===== config.mk =====
export PLATFORM = asap7
export DESIGN_NAME = spart_tx_fifo
export DESIGN_NICKNAME = d
export VERILOG_FILES = /design/src/rtl/spart_pkg.sv /design/src/rtl/spart_sync_fifo.sv /design/src/rtl/spart_tx_fifo.sv
export SDC_FILE = /design/constraint.sdc
export NUM_CORES = 1
export LEC_CHECK = 0
export BUFFER_PORTS_ARGS = -buffer_cell BUFx2_ASAP7_75t_R
export CAP_MARGIN = 5
export CORE_MARGIN = 1
export CORE_UTILIZATION = 52
export CORNER = BC
export CTS_CLUSTER_SIZE = 25
export DETAILED_ROUTE_END_ITERATION = 10
export GPL_TIMING_DRIVEN = 0
export PLACE_DENSITY = 0.72
export SYNTH_ARGS = -nofsm -noshare
export SYNTH_HDL_FRONTEND = slang
export SYNTH_SLANG_ARGS = --single-unit

===== constraint.sdc =====
# times in ps, capacitances in fF
create_clock -name clk -period 275 [get_ports clk]
set_input_delay 27.5 -clock clk [delete_from_list [all_inputs] [get_ports clk]]
set_output_delay 27.5 -clock clk [all_outputs]
set_load 5 [all_outputs]

===== src/rtl/spart_pkg.sv =====
// Shared SPART types and limits for the transmitter and receiver.
package spart_pkg;

  typedef enum logic [2:0] {IDLE, START, DATA, PAR, STOP} tx_state_t;

  localparam logic IDLE_LEVEL  = 1'b1;
  localparam logic START_LEVEL = 1'b0;

  localparam int MIN_DATA_BITS  = 5;
  localparam int MAX_DATA_BITS  = 9;
  localparam int MIN_STOP_BITS  = 1;
  localparam int MAX_STOP_BITS  = 2;
  localparam int MAX_FIFO_DEPTH = 16;

  // Wide enough to count 0..MAX_DATA_BITS inclusive.
  localparam int BIT_CNT_W = $clog2(MAX_DATA_BITS + 1);

endpackage


===== src/rtl/spart_sync_fifo.sv =====
// Single-clock FIFO with occupancy count; a push while full is taken only if a pop frees a slot.
module spart_sync_fifo #(
  parameter  int WIDTH = 8,
  parameter  int DEPTH = 4,
  localparam int AW    = $clog2(DEPTH),
  localparam int CW    = AW + 1
) (
  input  logic             clk,
  input  logic             rst,
  input  logic             push,
  input  logic             pop,
  input  logic [WIDTH-1:0] din,
  output logic [WIDTH-1:0] dout,
  output logic [CW-1:0]    count,
  output logic             full,
  output logic             empty
);

  logic [DEPTH-1:0][WIDTH-1:0] mem;
  logic [AW-1:0]               wr_ptr, rd_ptr;
  logic                        do_push, do_pop;

  assign full    = (count == CW'(DEPTH));
  assign empty   = (count == '0);
  assign do_pop  = pop && !empty;
  assign do_push = push && (!full || do_pop);
  assign dout    = mem[rd_ptr];

  always_ff @(posedge clk) begin
    if (rst) begin
      wr_ptr <= '0;
      rd_ptr <= '0;
      count  <= '0;
    end else begin
      if (do_push) wr_ptr <= wr_ptr + AW'(1);
      if (do_pop)  rd_ptr <= rd_ptr + AW'(1);
      count <= count + CW'(do_push) - CW'(do_pop);
    end
  end

  always_ff @(posedge clk) begin
    if (do_push) mem[wr_ptr] <= din;
  end

endmodule


===== src/rtl/spart_tx_fifo.sv =====
// SPART transmitter: write FIFO feeding an LSB-first serialiser paced by tx_enable.
// Optional parity bit under `define SPART_TX_PARITY_EN (adds input parity_odd).
module spart_tx_fifo import spart_pkg::*; #(
  parameter  int DATA_BITS  = 8,
  parameter  int STOP_BITS  = 1,
  parameter  int FIFO_DEPTH = 4,
  localparam int CW         = $clog2(FIFO_DEPTH) + 1
) (
  input  logic                 clk,
  input  logic                 rst,
  input  logic                 tx_enable,
  input  logic                 write,
  input  logic [DATA_BITS-1:0] tx_in,
`ifdef SPART_TX_PARITY_EN
  input  logic                 parity_odd,
`endif
  output logic                 txd,
  output logic                 tbr,
  output logic                 tx_busy,
  output logic [CW-1:0]        fifo_count,
  output logic                 ovf,
  input  logic                 clr_ovf
);

  tx_state_t              state, state_n;
  logic                   txd_n;
  logic [DATA_BITS-1:0]   shreg, sh_n;
  logic [BIT_CNT_W-1:0]   bit_cnt, bit_cnt_n;
  logic [1:0]             stop_cnt, stop_cnt_n;
  logic                   pop, load;
  logic [DATA_BITS-1:0]   fifo_dout;
  logic                   fifo_full, fifo_empty;
`ifdef SPART_TX_PARITY_EN
  logic                   par_q, par_n;
`endif

  spart_sync_fifo #(.WIDTH(DATA_BITS), .DEPTH(FIFO_DEPTH)) u_fifo (
    .clk   (clk),
    .rst   (rst),
    .push  (write),
    .pop   (pop),
    .din   (tx_in),
    .dout  (fifo_dout),
    .count (fifo_count),
    .full  (fifo_full),
    .empty (fifo_empty)
  );

  assign tbr     = !fifo_full;
  assign tx_busy = (state != IDLE) || !fifo_empty;

  always_comb begin
    state_n    = state;
    txd_n      = txd;
    sh_n       = shreg;
    bit_cnt_n  = bit_cnt;
    stop_cnt_n = stop_cnt;
    load       = 1'b0;
    pop        = 1'b0;
`ifdef SPART_TX_PARITY_EN
    par_n      = par_q;
`endif
    if (tx_enable) begin
      case (state)
        IDLE: load = !fifo_empty;
        START: begin
          txd_n     = shreg[0];
          sh_n      = shreg >> 1;
          bit_cnt_n = BIT_CNT_W'(1);
          state_n   = DATA;
        end
        DATA: begin
          if (bit_cnt < BIT_CNT_W'(DATA_BITS)) begin
            txd_n     = shreg[0];
            sh_n      = shreg >> 1;
            bit_cnt_n = bit_cnt + BIT_CNT_W'(1);
          end else begin
`ifdef SPART_TX_PARITY_EN
            txd_n      = par_q;
            state_n    = PAR;
`else
            txd_n      = IDLE_LEVEL;
            stop_cnt_n = 2'd1;
            state_n    = STOP;
`endif
          end
        end
`ifdef SPART_TX_PARITY_EN
        PAR: begin
          txd_n      = IDLE_LEVEL;
          stop_cnt_n = 2'd1;
          state_n    = STOP;
        end
`endif
        STOP: begin
          if (stop_cnt == 2'(STOP_BITS)) begin
            // Last stop period: chain straight into the next frame if one is queued.
            load = !fifo_empty;
            if (fifo_empty) begin
              txd_n   = IDLE_LEVEL;
              state_n = IDLE;
            end
          end else begin
            stop_cnt_n = stop_cnt + 2'd1;
          end
        end
        default: state_n = IDLE;
      endcase
    end
    if (load) begin
      pop     = 1'b1;
      sh_n    = fifo_dout;
      txd_n   = START_LEVEL;
      state_n = START;
`ifdef SPART_TX_PARITY_EN
      par_n   = (^fifo_dout) ^ parity_odd;
`endif
    end
  end

  always_ff @(posedge clk) begin
    if (rst) begin
      state    <= IDLE;
      txd      <= IDLE_LEVEL;
      shreg    <= '0;
      bit_cnt  <= '0;
      stop_cnt <= '0;
`ifdef SPART_TX_PARITY_EN
      par_q    <= 1'b0;
`endif
    end else begin
      state    <= state_n;
      txd      <= txd_n;
      shreg    <= sh_n;
      bit_cnt  <= bit_cnt_n;
      stop_cnt <= stop_cnt_n;
`ifdef SPART_TX_PARITY_EN
      par_q    <= par_n;
`endif
    end
  end

  // A write while full is dropped unless the serialiser pops in the same cycle.
  always_ff @(posedge clk) begin
    if (rst)                        ovf <= 1'b0;
    else if (write && fifo_full && !pop) ovf <= 1'b1;
    else if (clr_ovf)               ovf <= 1'b0;
  end

endmodule


==> results of run 1 <==
[timing repair]
item | in CTS | in global routing
gates resized for setup | 0 | 0
hold buffers | 3 | 7
endpoints found under the hold margin | 5 | 7
endpoints found under the setup margin | 0 | 0
[per-layer routing]
layer  routed length (µm)  global-route usage (%)  up-vias  part of all wire [%]
M7                      0                       0        -                     0
M6                      0                       0        0                     0
M5                     19                    2.51        0                   2.5
M4                     44                    1.96       24                   5.8
M3                    364                    15.2      113                    48
M2                    325                    18.2     1585                    43
M1                      -                       -     1250                     -
[cells in the final DEF, fill, tap and decap left out, types with 2 or more instances in the layout]
cell type / instances
XNOR2x2: 5
INVx1: 42
NAND3x1: 2
AND3x1: 39
OR4x1: 2
BUFx12: 2
OR3x1: 12
AND2x2: 9
NAND2x1: 21
BUFx3: 8
DFFHQNx1: 58
AOI21x1: 19
OA211x2: 33
OR5x1: 2
NAND2x2: 3
INVx3: 2
NOR2x1: 6
AO21x2: 33
OAI21x1: 2
AO21x1: 9
AND4x1: 2
BUFx6f: 2
OA21x2: 6
BUFx2: 51
[logic make-up after synthesis]
group | synth area share, %
AO/OA/AOI/OAI | 26.8
flip-flops | 38.8
adder cells (fa/ha/maj) | 0.468
AND/OR/NAND/NOR | 22.2
XOR/XNOR | 1.84
buffers and inverters | 9.93
[layout make-up]
cell class                      count  area (µm²)  share of cell area, %
Sequential cell                    58        16.9                   34.6
Buffer                             25        2.27                   4.65
Inverter                           45        2.06                   4.21
Tap cell                           66        1.92                   3.94
Clock inverter                      1      0.0729                  0.149
Timing Repair Buffer               26        1.90                   3.88
Multi-Input combinational cell    215        22.4                   45.7
Clock buffer                       14        1.39                   2.83
[where the power goes]
part           leakage [nW]  switching [mW]  internal [mW]
logic                  21.0           0.323          0.363
clock network          1.07           0.113          0.112
registers              9.13          0.0783          0.547
[how the worst max path moves through the flow]
stage | cells after the start | startpoint | endpoint
finish | 9 | u_fifo.count[1] | u_fifo.count[2]
global route | 9 | u_fifo.count[1] | u_fifo.count[2]
CTS | 9 | u_fifo.count[1] | u_fifo.count[2]
detailed placement | 9 | u_fifo.count[1] | u_fifo.count[2]
global placement | 9 | u_fifo.count[1] | u_fifo.count[2]
floorplan | 9 | u_fifo.count[1] | u_fifo.count[2]
[flip-flops by register name (all words and copies together), names as in the netlist]
name           flops
bit_cnt            4
ovf                1
shreg              8
state              3
stop_cnt           2
txd                1
u_fifo.count       3
u_fifo.mem        32
u_fifo.rd_ptr      2
u_fifo.wr_ptr      2
[worst min-delay path, cell delays in order]
cell and delay, ps:
BUFx2 10, BUFx2 12, OAI22x1 5, AND2x2 13
==> flow_summary.ini, run 1 <==
[status]
outcome = finished clean

[layout]
utilization_pct = 60.1
n_fill_cell = 439
syn_to_final_growth_pct = 12.1
instances_no_fill = 450
drive_gt1_share_pct = 42.2
final_cell_area_um2 = 48.9
antenna_cells = 0
finish.net_count = 394

[sta]
final.period_utilization_pct = 96.2
whs_ps = 9.16
hold_viol = 0
fmax_mhz = 3780
rsz0062_at_grt = no
drv_slew = 0
setup_viol = 0
worst_pin_slew_ps = 49.9
min_period_ps = 265
maxSlewHeadroom_pct = 84.4
finalClockSkew_ps = 3.74
setup_slack_ps = 10.3
tns_ps = 0

[clock_network]
htreeDepth = 3
clk_pin_slew_ps = 22
clock_sinks = 58
root_buffer = BUFx2
worstSkewPairLatency_ps = 44
cts_buffers = 9
cts_tree = done
clockBufferDepth = 2
postCtsSetupBuffers = 0

[routing]
wl_per_cell_um = 1.68
drt_wl_total_um = 754
drt_iter0_drc = 109
viasPerCell = 6.60
ant_nets = 0
route.detailed.drc = 0
vias = 2972
dr.pass1.iters = 3

[logic_synthesis]
synth_top_area_share_pct = 38.8
synth.area.top_cells = DFFHQNx1, OA211x2, AND3x1
avgSynthCellArea_um2 = 0.127
ys_seq_area_share_pct = 38.8
yosysTopAreaCell = DFFHQNx1
synth_most_common_cell = DFFHQNx1
syn_inst = 343
synth_common_cells = DFFHQNx1, INVx1, AND3x1, AO21x2, OA211x2
async_reset_ff_share_pct = 0
synth_nets = 357
ys_warn_count = 1
netlist_area_um2 = 43.6
yosysUniqueCellTypes = 36
ys_seq_elements = 58
synth_flop_cell = DFFHQNx1

[placement]
gp_congestion = 0.548
place_inst = 425
dp_slack_ps = 5.84
dpl.hpwl_um = 557
io_buffers = 16
post_dp_cell_area_um2 = 46.7

[floorplanning]
io_pins = 20
die_y_um = 11.2
coreArea_um2 = 81.3
rows = 33
dieWidth_um = 11.2
initial_core_util_pct = 53.6
dieArea_um2 = 124

[critical_path]
cp_top_family = simple AND/OR/NAND/NOR gates
path_max_fanout = 10
worstPathArrival_ps = 303
path_buf_inv = 1
end_kind = flop
cp-start-kind = flop
worst_path_max_delay_cell = DFFHQNx1
crit_required_ps = 314
cp_cell_sequence = NAND3x1 -> AND3x1 -> BUFx2 -> NAND2x1 -> AOI21x1 -> FAx1 -> XNOR2x2 -> XNOR2x2 -> AND2x2
r2r_cells = 9
crit_path_max_incr_delay_ps = 57
worstReg2RegStart = u_fifo.count[1]
critPathKind = reg -> reg
timing.rr.end = u_fifo.count[2]
r2r_setup_slack_ps = 10
crit_top_cell = XNOR2x2

[power]
leakage_nw = 31.2
finalPower_mw = 1.54
power_density_nw_per_um2 = 31500
vdd_drop_max_mv = 6.63

[min_path]
min_to = ovf
hp-start = clr_ovf
hold_path_class = in -> reg
hold-path-cell-count = 4

[global_route]
grt_pass1_wl_mm = 1.25
grt_start_max_net_pins = 11
gr-total-overflow = 0
grt_usage_pct = 7.77
grt_pass1_vias = 2765

[run]
drv_cap = 0
No activity file was read; power rests on OpenSTA's default activity.
==> run 2, diff against run 1 <==
==> constraint.sdc (replaced) <==
# times in ps, capacitances in fF
create_clock -name clk -period 310 [get_ports clk]
set_input_delay 31 -clock clk [delete_from_list [all_inputs] [get_ports clk]]
set_output_delay 31 -clock clk [all_outputs]
set_load 5 [all_outputs]
==> flow_summary.ini, run 2 (synthesis gave the netlist of run 1 again) <==
[routing]
wl_m3_um = 362
route.detailed.drc = 0
dr.pass1.iters = 3
drt_iter0_drc = 91
wl_m2_um = 327
m4_length_um = 44
drt_wl_total_um = 753
viasPerCell = 6.71
ant_nets = 0
wl_per_cell_um = 1.70
vias = 2968

[floorplanning]
rows = 33
io_pins = 20
dieArea_um2 = 124
coreArea_um2 = 81.3
dieWidth_um = 11.2
die_y_um = 11.2
initial_core_util_pct = 53.6

[power]
power.share.combinational_pct = 44.6
power_density_nw_per_um2 = 28200
vdd_drop_max_mv = 5.89
p_int_mw = 0.905
clockPowerShare_pct = 14.7
leakage_nw = 30.8
pwr-share-seq_pct = 40.7
power.switching_mw = 0.457
finalPower_mw = 1.36
swShare_pct = 33.6

[layout]
final_cell_mix = DFFHQNx1, BUFx2, INVx1, AND3x1
largest_registers = u_fifo.mem: 32 flops, shreg: 8 flops, bit_cnt: 4 flops
finish.net_count = 386
largest_register_ff_count = 32
drive_gt1_share_pct = 41.0
n_fill_cell = 446
syn_to_final_growth_pct = 10.8
utilization_pct = 59.4
largest_register = u_fifo.mem
antenna_cells = 0
final_cell_area_um2 = 48.3
final_common_cell = DFFHQNx1

[clock_network]
htreeDepth = 3
cts_buffers = 9
cts_resized = 0
clock_sinks = 58
root_buffer = BUFx2
clockBufferDepth = 2
worstSkewPairLatency_ps = 44
cts-hold-fix-buffers = 0
postCtsSetupBuffers = 0
cts_tree = done
clk_pin_slew_ps = 22

[global_route]
grt_usage_pct = 7.77
grt_start_max_net_pins = 11
grt_pass1_wl_mm = 1.25
grt_pass1_vias = 2759
gr-total-overflow = 0

[sta]
maxSlewHeadroom_pct = 84.4
whs_ps = 3.27
finalClockSkew_ps = 3.68
hold_viol = 0
final.period_utilization_pct = 85.7
min_period_ps = 266
setup_viol = 0
drv_slew = 0
rsz0062_at_grt = no
fmax_mhz = 3760
worst_pin_slew_ps = 49.9
tns_ps = 0

[critical_path]
path_max_fanout = 10
worstPathArrival_ps = 304
critPathKind = reg -> reg
cp-start-kind = flop
end_kind = flop
crit_required_ps = 349

[status]
outcome = finished clean

[placement]
post_dp_cell_area_um2 = 46.7
gp_congestion = 0.548
dpl.hpwl_um = 557
io_buffers = 16

[min_path]
hold_path_class = in -> reg

[run]
drv_cap = 0
==> run 2: area by class of cell <==
cell class | count | area (µm²) | share of cell area [%]
plain buffers | 25 | 2.27 | 4.71
clock buffers | 14 | 1.39 | 2.87
clock inverters | 1 | 0.0729 | 0.151
inverters | 45 | 2.06 | 4.26
multi-input cells | 215 | 22.4 | 46.3
flip-flops and latches | 58 | 16.9 | 35.0
well taps | 66 | 1.92 | 3.99
repair buffers | 18 | 1.31 | 2.72
==> run 2: metal layers <==
metal | vias to the layer above | track usage (%) | share of wire (%)
M7 | - | 0 | 0
M6 | 0 | 0 | 0
M5 | 0 | 2.51 | 2.4
M4 | 24 | 1.96 | 5.8
M3 | 121 | 15.2 | 48
M2 | 1589 | 18.2 | 43
M1 | 1234 | - | -
==> run 2: per-stage QoR <==
step                      worst slack, ps  std cells
final                                44.3        442
after global routing                 37.9        442
after CTS                            44.6        440
after global placement               41.9        425
after detailed placement             40.8        425
after floorplan                      55.4        343
==> run 2: power groups by stage <==
stage               sequential [mW]  clock [mW]  combinational (mW)
floorplan                     0.563           0               0.543
global placement              0.568           0               0.603
detailed placement            0.569           0               0.606
CTS                           0.556       0.202               0.609
global route                  0.562       0.211               0.633
finish                        0.555       0.200               0.607
==> run 2: worst max-delay path: stages, from the launching register on <==
cell and delay (ps):
DFFHQNx1 57, NAND3x1 36, AND3x1 33, BUFx2 27, NAND2x1 16, AOI21x1 14, FAx1 16, XNOR2x2 25
XNOR2x2 20, AND2x2 14
==> run 2: final timing paths <==
check	end	slack, ps	from	cells after the start
setup / recovery	u_fifo.count[2]	44	u_fifo.count[1]	9
hold / removal	u_fifo.mem[24]	3	tx_in[0]	2
setup reg to reg	u_fifo.count[2]	44	u_fifo.count[1]	9
hold reg to reg	bit_cnt[3]	42	bit_cnt[3]	1
